<file path="src/rtl/control_sequencer.sv">
// Multicycle control sequencer: owns the 4-bit state register consumed by the control
// decoder, and reports instruction boundaries, illegal opcodes, halt and retired count.
module control_sequencer #(
   parameter int unsigned COUNT_W = 16,
   parameter logic [5:0]  HALT_OP = 6'b111111
) (
   input  logic               clk,
   input  logic               rst_n,
   input  logic               run,
   input  logic [5:0]         opcode,
   input  logic               memReady,
   output logic [3:0]         state,
   output logic               instrDone,
   output logic               illegalOp,
   output logic               halted,
   output logic [COUNT_W-1:0] instrCount
);

   // Encoding is shared with the control decoder and must not change.
   typedef enum logic [3:0] {
      INSTRUCTION_FETCH    = 4'd0,
      REGISTER_FETCH       = 4'd1,
      ALU_R3               = 4'd2,
      ALU_RI3              = 4'd3,
      ALU_WB               = 4'd4,
      BRANCH3              = 4'd5,
      MEM_REF3             = 4'd6,
      LOAD4                = 4'd7,
      STORE4               = 4'd8,
      LOAD5                = 4'd9,
      JUMP3                = 4'd10,
      IMMEDIATE_INJECTION2 = 4'd11,
      HALT                 = 4'd12,
      IDLE                 = 4'd13
   } state_t;

   state_t             state_q;
   state_t             state_d;
   state_t             resume_state;
   logic               done_d;
   logic               done_q;
   logic               illegal_d;
   logic               illegal_q;
   logic               halted_q;
   logic [COUNT_W-1:0] count_q;

   // Where a completed instruction goes: straight into the next fetch, or park in IDLE.
   always_comb begin
      if (run) begin
         resume_state = INSTRUCTION_FETCH;
      end else begin
         resume_state = IDLE;
      end
   end

   // Next-state and completion decode.
   always_comb begin
      state_d   = state_q;
      done_d    = 1'b0;
      illegal_d = 1'b0;
      case (state_q)
         IDLE: begin
            if (run) begin
               state_d = INSTRUCTION_FETCH;
            end else begin
               state_d = IDLE;
            end
         end
         INSTRUCTION_FETCH: state_d = REGISTER_FETCH;
         REGISTER_FETCH: begin
            if (opcode == HALT_OP) begin
               state_d = HALT;
               done_d  = 1'b1;
            end else begin
               case (opcode[5:4])
                  2'b00:   state_d = ALU_R3;
                  2'b01:   state_d = ALU_RI3;
                  2'b10:   state_d = IMMEDIATE_INJECTION2;
                  default: begin
                     case (opcode[3:0])
                        4'b0000: state_d = MEM_REF3;
                        4'b0001: state_d = MEM_REF3;
                        4'b0010: state_d = BRANCH3;
                        4'b0011: state_d = JUMP3;
                        default: begin
                           state_d   = resume_state;
                           done_d    = 1'b1;
                           illegal_d = 1'b1;
                        end
                     endcase
                  end
               endcase
            end
         end
         ALU_R3:  state_d = ALU_WB;
         ALU_RI3: state_d = ALU_WB;
         ALU_WB, BRANCH3, JUMP3, IMMEDIATE_INJECTION2, LOAD5: begin
            state_d = resume_state;
            done_d  = 1'b1;
         end
         // IR stays stable for the whole instruction, so opcode[0] is re-read here.
         MEM_REF3: begin
            if (opcode[0]) begin
               state_d = STORE4;
            end else begin
               state_d = LOAD4;
            end
         end
         LOAD4: begin
            if (memReady) begin
               state_d = LOAD5;
            end else begin
               state_d = LOAD4;
            end
         end
         STORE4: begin
            if (memReady) begin
               state_d = resume_state;
               done_d  = 1'b1;
            end else begin
               state_d = STORE4;
            end
         end
         HALT:    state_d = HALT;
         default: state_d = IDLE;
      endcase
   end

   // State and status registers; status pulses line up with the state they lead into.
   always_ff @(posedge clk or negedge rst_n) begin
      if (!rst_n) begin
         state_q   <= IDLE;
         done_q    <= 1'b0;
         illegal_q <= 1'b0;
         halted_q  <= 1'b0;
         count_q   <= {COUNT_W{1'b0}};
      end else begin
         state_q   <= state_d;
         done_q    <= done_d;
         illegal_q <= illegal_d;
         halted_q  <= (state_d == HALT);
         if (done_d) begin
            count_q <= count_q + {{(COUNT_W-1){1'b0}}, 1'b1};
         end else begin
            count_q <= count_q;
         end
      end
   end

   assign state      = state_q;
   assign instrDone  = done_q;
   assign illegalOp  = illegal_q;
   assign halted     = halted_q;
   assign instrCount = count_q;

endmodule
</file>
<file path="config.mk">
export PLATFORM = asap7
export DESIGN_NAME = control_sequencer
export DESIGN_NICKNAME = d
export VERILOG_FILES = /design/src/rtl/control_sequencer.sv
export SDC_FILE = /design/constraint.sdc
export NUM_CORES = 1
export LEC_CHECK = 0
export ABC_AREA = 1
export BUFFER_PORTS_ARGS = -buffer_cell BUFx3_ASAP7_75t_R
export CORE_ASPECT_RATIO = 1.1
export CORE_UTILIZATION = 45
export CORNER = TC
export DETAILED_ROUTE_END_ITERATION = 8
export GPL_TIMING_DRIVEN = 0
export HOLD_SLACK_MARGIN = 8.0
export PLACE_DENSITY = 0.81
export SYNTH_ARGS = -nofsm -noshare
export SYNTH_HDL_FRONTEND = slang
export SYNTH_SLANG_ARGS = --single-unit
</file>
<file path="constraint.sdc">
# times in ps, capacitances in fF
create_clock -name clk -period 250 [get_ports clk]
set_input_delay 12.5 -clock clk [delete_from_list [all_inputs] [get_ports clk]]
set_output_delay 12.5 -clock clk [all_outputs]
set_load 5 [all_outputs]
</file>
======== After elaboration in Yosys (flattened, before gate mapping) ========
Cells that the tools add are included.
word-level totals
  register bits ........................... 23
  logic and storage cells ................. 50
  output and inout port bits .............. 23
cells by class
  add/sub/neg operators ................... 1
  eq/ne operators ......................... 20
  reduce and logical (&&, ||, !) cells .... 9
  mux-type cells .......................... 15
operators with widths
  kind                                                                    count
  4-bit case mux with 8 select lines                                      1
  4-bit equality test (second input constant)                             7
  4-bit case mux with 3 select lines                                      2
  4-bit two-way mux                                                       5
  16-bit by 1-bit adder with 16-bit output (second input constant)        1
  4-bit by 2-bit equality test with 1-bit output (second input constant)  4
  4-bit by 3-bit equality test with 1-bit output (second input constant)  4
  4-bit by 1-bit equality test with 1-bit output (second input constant)  2
  4-bit zero test                                                         2
  6-bit equality test (second input constant)                             1
  1-bit two-way mux                                                       6
  6-bit OR reduction                                                      1
  5-bit OR reduction                                                      1
  2-bit OR reduction                                                      2
  4-bit OR reduction                                                      1
  1-bit case mux with 3 select lines                                      1
  3-bit OR reduction                                                      1
  2-bit by 1-bit equality test with 1-bit output (second input constant)  1
  2-bit equality test (second input constant)                             1
  2-bit zero test                                                         1

======== Logic depth before layout (Yosys ltp) ========
Gate-level depths: netlist of the first run.
  word-level depth ........................ 7
  depth in mapped cells ................... 9

======== Worst setup path before layout of the first run ========
Ideal clock, no wire load.
  path type ............................... reg2reg
  start ................................... reg count_q[1] (netlist: instrCount[1])
  end ..................................... reg count_q[13] (netlist: instrCount[13])
  cell stages (with the launch flop) ...... 7
  path buffers ............................ 0
  arrival ................................. 235.3 ps
  clock period less this slack ............ 262.2 ps
  path slack .............................. -12.2 ps
  path through ............................ DFFASRHQNx1 -> NOR2x1 -> INVx1 -> NOR3x1 -> NAND3x1 -> XOR2x2 -> OAI21x1
between the ends
  word-level cells in the longest chain between the ends .. 1
RTL lines
  what                                      RTL line  RTL
  start, declared                           45        logic [COUNT_W-1:0] count_q;
  start signal, assigned                    136       count_q <= {COUNT_W{1'b0}};
  start signal, assigned                    143       count_q <= count_q + {{(COUNT_W-1){1'b0}}, 1'b1};
  start signal, assigned                    145       count_q <= count_q;
  16-bit by 1-bit adder with 16-bit output  143
Every way passes these cells.
A chain may end at the register's enable or synchronous reset.

======== Worst setup path in the final report of the first run ========
  start ................................... reg state_q[2] (netlist: state[2])
  end ..................................... reg count_q[6] (netlist: instrCount[6])
between the ends
  word-level cells in the longest chain between the ends .. 3
  elaborated cells on any way between the ends .. 9
  classes of those cells .................. 7 x eq/ne; 1 x mux; 1 x reduce/logical
RTL lines
  what                                                                                          RTL line  RTL
  start, declared                                                                               37        state_t state_q;
  start signal, assigned                                                                        138       state_q <= state_d;
  4-bit by 3-bit equality test with 1-bit output / 4-bit equality test (equally long branches)  61        case (state_q)
  5-bit OR reduction                                                                            61
  1-bit case mux with 3 select lines (*)                                                        61
  via done_d                                                                                    40        logic done_d;
Mark *: on every way through the listed nets, which the timed path passes. The rest lies on a longest branch.

==> key figures, run 1 <==
Critical path
  – Path depth of the worst reg2reg path: 8
  – Critical path buffer and inverter count: 2
  – Register-to-Register Setup Slack: -6 ps
  – Worst Path Max Fanout: 7
  – Worst Path Arrival: 286 ps
  – Cell family with most CP delay: simple AND/OR/NAND/NOR gates
  – Worst setup SP type: flip-flop
  – Worst r2r dst: instrCount[6]$_DFFE_PN0P_
  – R2R Path Start: state[2]$_DFF_PN1_
  – WS Path Type: flip-flop to flip-flop
  – Setup crit end kind: flip-flop
  – WP depth: 8
  – CP endpoint: instrCount[6]$_DFFE_PN0P_
  – CP Launch Point: state[2]$_DFF_PN1_
  – Critical-path top delay cell: DFFASRHQNx1
  – Critical path required time: 280 ps
  – Critical Path Max Stage Delay: 65 ps
  – Critical-path cell list: BUFx6f, AND2x4, NAND3x2, OR3x2, NAND2x2, BUFx6f, NAND2x2, OAI21x1

Synthesis
  – Synth cell count leaders: INVx1 (31), OAI21x1 (24), DFFASRHQNx1 (23), NOR2x1 (23), NAND2x1 (20)
  – Adder-cell area share of the yosys netlist: 0%
  – Most frequent cell after synthesis: INVx1
  – Synth Cell Area: 27.4 um2
  – Sequential share of the synthesized area: 31.8%
  – Largest family of logic cells by synthesized area: simple AND/OR/NAND/NOR gates
  – Cells after Synth: 201
  – Area contributors post-synth: DFFASRHQNx1 (32%), OAI21x1 (10%), NAND3x1 (9.9%)
  – Syn Area/Cell: 0.136 um2
  – Compound-Gate Fraction of Synth Area: 14.7%
  – Yosys cell types: 28
  – Yosys top cell area share: 31.8%
  – YS warnings: 1
  – Xor and xnor area share after synthesis: 9.95%
  – Most common flop cell mapped by yosys: DFFASRHQNx1
  – Synth area leader: DFFASRHQNx1
  – Async SR Flop Fraction: 100%
  – Simple-gate share of the synthesized area: 33.9%
  – Synthesized flop and latch total: 23

STA
  – Fin worst setup slack: -5.83 ps
  – Final Max Tran Viols: 0
  – Endpoints failing setup: 6
  – Fin crit period: 256 ps
  – Post-Route Skew: 4.91 ps
  – Peak Freq: 3910 MHz
  – Normalized max-slew margin: 66.8%
  – Final Hold Vio Count: 0
  – Setup total negative slack: -24.8 ps
  – Worst Tran Pin Value: 106 ps
  – RSZ-0062 raised after global routing: true
  – Final period utilization: 102%

Detailed routing
  – DR WL/cell: 1.43 um
  – Drt drc: 0
  – Vias per Instance: 5.57
  – Vias: 1915
  – Post-DRT Antenna Nets: 0
  – Final WL: 492 um
  – Drt initial violations: 9
  – DRT Pass-1 Iters: 2

Status
  – Failing checks: negative setup slack
  – Status: finished with violations

Finish
  – Fin nets: 295
  – Multi-input logic area: 16.7 um2
  – Register area: 8.72 um2
  – Fin area: 36.1 um2
  – Antenna diode count: 0
  – Share of cells above drive strength 1: 39.8%
  – Area grow syn2layout: 31.7%
  – Filler cell count: 312

Place
  – Placed Instance Area: 33.3 um2
  – Detailed Place HPWL: 363 um
  – Routability cong.: 0.492
  – Port bufs: 32

Power
  – Leakage power figure: 27.8 nW
  – Comb power frac: 76.3%
  – Clock power share: 4.9%
  – Internal power: 0.490 mW
  – Power share of the sequential group: 18.8%
  – Sw power: 0.505 mW
  – Total power: 0.995 mW
  – Switching share of total power: 50.7%
  – IR Drop Worst-Case VDD: 6.59 mV
  – PD cells: 27600 nW/um2

Die
  – Die ar.: 96.2 um2
  – Core area: 59.9 um2
  – Site row count: 30
  – Die width: 9.44 um
  – Ports: 33
  – Vert. Die Dim: 10.2 um
  – Initial Util: 45.7%

Min path
  – Hold Path Class: primary input to flip-flop

Global route
  – Global-route wire length before repair: 811 um
  – Vias in the first global route: 1864
  – Largest net degree at the start of global routing: 24
  – GRT overflow: 0
  – GRT Overall Usage: 6.57%

Clocking
  – H-tree depth: 1
  – CTS root buf: BUFx2
  – CTS buffer count: 3
  – CTS sink cnt: 23
  – Clk Latency, worst-skew pair: 49 ps
  – CTS tree: built
  – Clk pin slew, worst setup/hold paths: 36 ps
  – Clock tree buffer depth: 2

Run
  – Max-cap violations: 0
-- layout make-up --
class                           count  share of cell area, %
Tie cell                           23                   2.79
Multi-Input combinational cell    135                   46.3
Sequential cell                    23                   24.2
Inverter                           36                   4.89
Timing Repair Buffer               56                   13.5
Clock buffer                        4                  0.808
Buffer                              7                   2.75
Tap cell                           60                   4.85
-- logic make-up (layout without fill, tap and decap cells) --
kind of cell | Yosys count | count (layout)
AND/OR/NAND/NOR | 83 | 84
buffers and inverters | 43 | 103
AO/OA/AOI/OAI | 34 | 34
flip-flops | 23 | 23
XOR/XNOR | 17 | 17
other | 1 | 23
-- metal layers --
layer	up-vias	wire length, um	GRT usage [%]	part of all wire, %
M2	1049	164	13.4	33
M1	766	-	-	-
M6	0	0	0	0
M4	22	34	1.25	6.9
M5	0	23	2.54	4.7
M7	-	0	0	0
M3	78	270	14.6	55
-- state kept, by name, summed over array words and instances (netlist names) --
| signal | cells |
|---|---|
| instrCount | 16 |
| state | 4 |
| halted | 1 |
| illegalOp | 1 |
| instrDone | 1 |
-- per-stage QoR --
step | util, % | hold WS (ps) | setup slack, ps | instances
floorplan | - | -14.2 | -7.77 | 223
global placement | 55.6 | 21.8 | -18.0 | 315
detailed placement | 55.6 | 22.4 | -19.6 | 315
CTS | 59.7 | 10.7 | -6.36 | 342
global route | 60.2 | 12.3 | -13.6 | 344
finish | 60.2 | 12.0 | -5.83 | 344
-- timing repair --
action,in CTS,in global routing
resized for setup,6,3
endpoints found under the setup margin,15,17
pin swaps,11,6
cloned,2,0
endpoints found under the hold margin,25,0
hold buffers,6,0
setup buffers,15,2
-- cell usage in the layout (no fill, tap or decap) --
| master | instances |
|---|---|
| XOR2x2 | 17 |
| INVx3 | 2 |
| DFFASRHQNx1 | 23 |
| NOR2x1 | 20 |
| NOR2x2 | 3 |
| NOR3x2 | 1 |
| AOI21x1 | 4 |
| NAND3x1 | 16 |
| INVx1 | 29 |
| AOI211x1 | 1 |
| AND2x2 | 5 |
| BUFx4f | 1 |
| AND2x4 | 1 |
| OA21x2 | 2 |
| AO21x1 | 1 |
| BUFx2 | 10 |
| OAI22x1 | 1 |
| OR2x2 | 1 |
| AND3x1 | 3 |
| OR3x2 | 1 |
| BUFx6f | 7 |
| NAND2x2 | 7 |
| AOI22x1 | 1 |
| NAND3x2 | 1 |
| TIEHIx1 | 23 |
| INVx4 | 2 |
| OAI21x1 | 24 |
| NAND2x1 | 19 |
| NOR3x1 | 5 |
| BUFx3 | 49 |
| AND4x1 | 1 |
| INVx2 | 3 |
-- how the worst min path moves through the flow --
stage | from | endpoint | slack (ps) | cells after the start
finish | opcode[0] | state[1]$_DFF_PN0_ | 12 | 5
global route | opcode[0] | state[1]$_DFF_PN0_ | 12 | 5
CTS | opcode[0] | state[1]$_DFF_PN0_ | 11 | 5
detailed placement | rst_n | instrCount[14]$_DFFE_PN0P_ | 22 | 1
global placement | rst_n | instrCount[10]$_DFFE_PN0P_ | 22 | 1
floorplan | rst_n | state[0]$_DFF_PN1_ | -14 | 0
-- worst reg2reg max path: stages (launching register included) --
cell and delay, ps:
DFFASRHQNx1 65, BUFx6f 24, AND2x4 24, NAND3x2 11, OR3x2 41, NAND2x2 26
BUFx6f 28, NAND2x2 12, OAI21x1 8
-- power groups by stage --
stage	registers [mW]	logic, mW	clock network (mW)
after detailed placement	0.195	0.668	0
after floorplan	0.190	0.556	0
after global routing	0.189	0.790	0.0517
final	0.187	0.760	0.0486
after global placement	0.193	0.661	0
after CTS	0.187	0.746	0.0490
(Power assumes the default switching activity.)
==> inputs of run 2 (changes only) <==
--- a/config.mk
+++ b/config.mk
@@ -8,12 +8,11 @@
 export ABC_AREA = 1
 export BUFFER_PORTS_ARGS = -buffer_cell BUFx3_ASAP7_75t_R
 export CORE_ASPECT_RATIO = 1.1
-export CORE_UTILIZATION = 45
+export CORE_UTILIZATION = 40
 export CORNER = TC
 export DETAILED_ROUTE_END_ITERATION = 8
 export GPL_TIMING_DRIVEN = 0
 export HOLD_SLACK_MARGIN = 8.0
-export PLACE_DENSITY = 0.81
 export SYNTH_ARGS = -nofsm -noshare
 export SYNTH_HDL_FRONTEND = slang
 export SYNTH_SLANG_ARGS = --single-unit
==> run 2 against run 1 <==
Critical path depth is the same. Global-route usage shrank 0.67 points. Worst setup slack gained 4.0 ps. Hold slack lost 0.83 ps. Utilization shrank 4.6 points. Via count shrank 0.78%. Total power grew 1.5%. The flow still finishes with violations (negative setup slack). First-iteration DRC count grew 100%. Die area grew 9.9%. Cell count grew 0.87%. Register-to-register slack gained 4 ps.
==> key figures, run 2 (synthesized netlist as in run 1, its figures left out) <==
Clocking
  – Clk pin slew, worst setup/hold paths: 38 ps (+2 ps)
  – CTS tree: built
  – CTS sink cnt: 23 (unchanged)
  – Clk Latency, worst-skew pair: 48 ps (about the same)
  – CTS root buf: BUFx2
  – Clock tree buffer depth: 2 (unchanged)
  – CTS buffer count: 3 (unchanged)
  – H-tree depth: 1 (unchanged)

Detailed routing
  – Vias per Instance: 5.48 (-1.6%)
  – Vias: 1900 (-0.78%)
  – WL M3: 234 um (-13%)
  – Final WL: 477 um (-3.0%)
  – Routed wl M4: 27 um (-21%)
  – DRT Pass-1 Iters: 3 (+1)
  – DR WL/cell: 1.37 um (-3.9%)
  – Post-DRT Antenna Nets: 0 (unchanged)
  – Highest Signal Layer: M5
  – Drt initial violations: 18 (+9)
  – Drt drc: 0 (unchanged)
  – Wire length on M2: 196 um (+20%)

Die
  – Vert. Die Dim: 10.7 um (+4.9%)
  – Site row count: 31 (+3.3%)
  – Core area: 65.5 um2 (+9.4%)
  – Die width: 9.89 um (+4.8%)
  – Initial Util: 41.8% (-3.9 points)
  – Die ar.: 106 um2 (+9.9%)
  – Ports: 33 (unchanged)

Finish
  – Fin nets: 296 (+0.34%)
  – Register area: 8.72 um2 (unchanged)
  – Fin area: 36.5 um2 (+1.1%)
  – Final Non-Filler Cells: 347 (+0.87%)
  – Multi-input logic area: 16.8 um2 (+0.35%)
  – Area grow syn2layout: 33.1%
  – Antenna diode count: 0 (unchanged)
  – Commonest non-fill, non-tap cells in the layout: BUFx3 (48), INVx1 (28), OAI21x1 (24)
  – Max FFs per register: 16 (unchanged)
  – Share of cells above drive strength 1: 40.7% (+0.91 points)
  – Commonest non-fill, non-tap cell in the layout: BUFx3
  – Filler cell count: 388 (+24%)
  – Fin util: 55.7% (-4.6 points)

Min path
  – Hold Path Class: primary input to flip-flop

Place
  – Port bufs: 32 (unchanged)
  – Placed insts: 317 (+0.63%)
  – Routability cong.: 0.499 (+1.4%)
  – Detailed Place HPWL: 354 um (-2.4%)
  – Placed Instance Area: 33.4 um2 (+0.18%)

Critical path
  – Critical path required time: 281 ps (about the same)
  – Worst Path Arrival: 283 ps (-4 ps)
  – Worst Path Max Fanout: 6 (-1)
  – Worst setup SP type: flip-flop
  – WS Path Type: flip-flop to flip-flop
  – Setup crit end kind: flip-flop

Global route
  – GRT Overall Usage: 5.90% (-0.67 points)
  – GRT overflow: 0 (unchanged)
  – Largest net degree at the start of global routing: 24 (unchanged)
  – Global-route wire length before repair: 803 um (-0.99%)
  – Vias in the first global route: 1788 (-4.1%)

STA
  – Post-Route Skew: 2.69 ps (-2.22 ps)
  – Fin crit period: 252 ps (-3.96 ps)
  – RSZ-0062 raised after global routing: true
  – WHS: 11.2 ps (-0.829 ps)
  – Fin worst setup slack: -1.87 ps (+3.96 ps)
  – Normalized max-slew margin: 66.5% (-0.34 points)
  – Final period utilization: 101% (-1.6 points)
  – Final Hold Vio Count: 0 (unchanged)
  – Peak Freq: 3970 MHz (+1.6%)
  – Final Max Tran Viols: 0 (unchanged)
  – Endpoints failing setup: 9 (+3)
  – Worst Tran Pin Value: 107 ps (+1.08 ps)

Power
  – Total power: 1.01 mW (+1.5%)
  – IR Drop Worst-Case VDD: 5.07 mV (-23%)
  – PD cells: 27700 nW/um2 (+0.45%)
  – Leakage power figure: 28.4 nW (+2.1%)

Status
  – Status: finished with violations
  – Failing checks: negative setup slack

Run
  – Max-cap violations: 0 (unchanged)
## run 2: cell count changes in the layout (fill, tap and decap cells not counted), sizes merged
cell	change
BUF	+1
## run 2: critical path: stages (launching register included)
cell         delay [ps]
DFFASRHQNx1          65
BUFx6f               24
AND2x4               22
NAND3x2              11
OR3x2                41
NAND2x2              22
BUFx6f               27
NAND2x2              10
OAI21x1               8
## run 2: layout make-up
type                    instances  area share, %
well taps                      62           4.96
clock buffers                   4           1.16
tie cells                      23           2.76
plain buffers                   7           2.72
repair buffers                 57           13.7
multi-input cells             135           46.0
flip-flops and latches         23           23.9
inverters                      36           4.84
## run 2: layer usage
| layer | up-vias | global-route usage, % |
|---|---|---|
| M7 | - | 0 |
| M6 | 0 | 0 |
| M1 | 768 | - |
| M2 | 1047 | 13.7 |
| M4 | 20 | 1.11 |
| M5 | 0 | 2.23 |
| M3 | 65 | 11.7 |
## run 2: path summary, 6_finish.rpt
path / from / to / slack [ps] / depth (start not counted)
max reg2reg: state[2]$_DFF_PN1_ / instrCount[6]$_DFFE_PN0P_ / -2 / 8
min in group asynchronous: rst_n / instrCount[12]$_DFFE_PN0P_ / 15 / 4
max in group asynchronous: rst_n / state[3]$_DFF_PN1_ / 174 / 4
min: opcode[0] / state[1]$_DFF_PN0_ / 11 / 5
min reg2reg: instrCount[4]$_DFFE_PN0P_ / instrCount[4]$_DFFE_PN0P_ / 59 / 1
max: state[2]$_DFF_PN1_ / instrCount[6]$_DFFE_PN0P_ / -2 / 8
## run 2: metrics by stage
step                TNS (ps)  setup slack (ps)
floorplan              -32.9             -7.77
global placement        -250             -21.0
detailed placement      -258             -21.4
CTS                    -11.2             -2.58
global route            -117             -9.33
finish                 -9.36             -1.87
## run 2: report_power, final
group	switching [mW]	internal, mW	total [mW]
clock	0.0336	0.0292	0.0627
combinational	0.443	0.320	0.763
sequential	0.0263	0.158	0.184
## run 2: timing repair
item / CTS / global route
setup buffers: 14 / 4
gates cloned: 2 / 0
endpoints found under the hold margin: 25 / 0
hold buffers: 6 / 0
gates resized for setup: 5 / 3
pin swaps: 10 / 3
endpoints found under the setup margin: 16 / 17
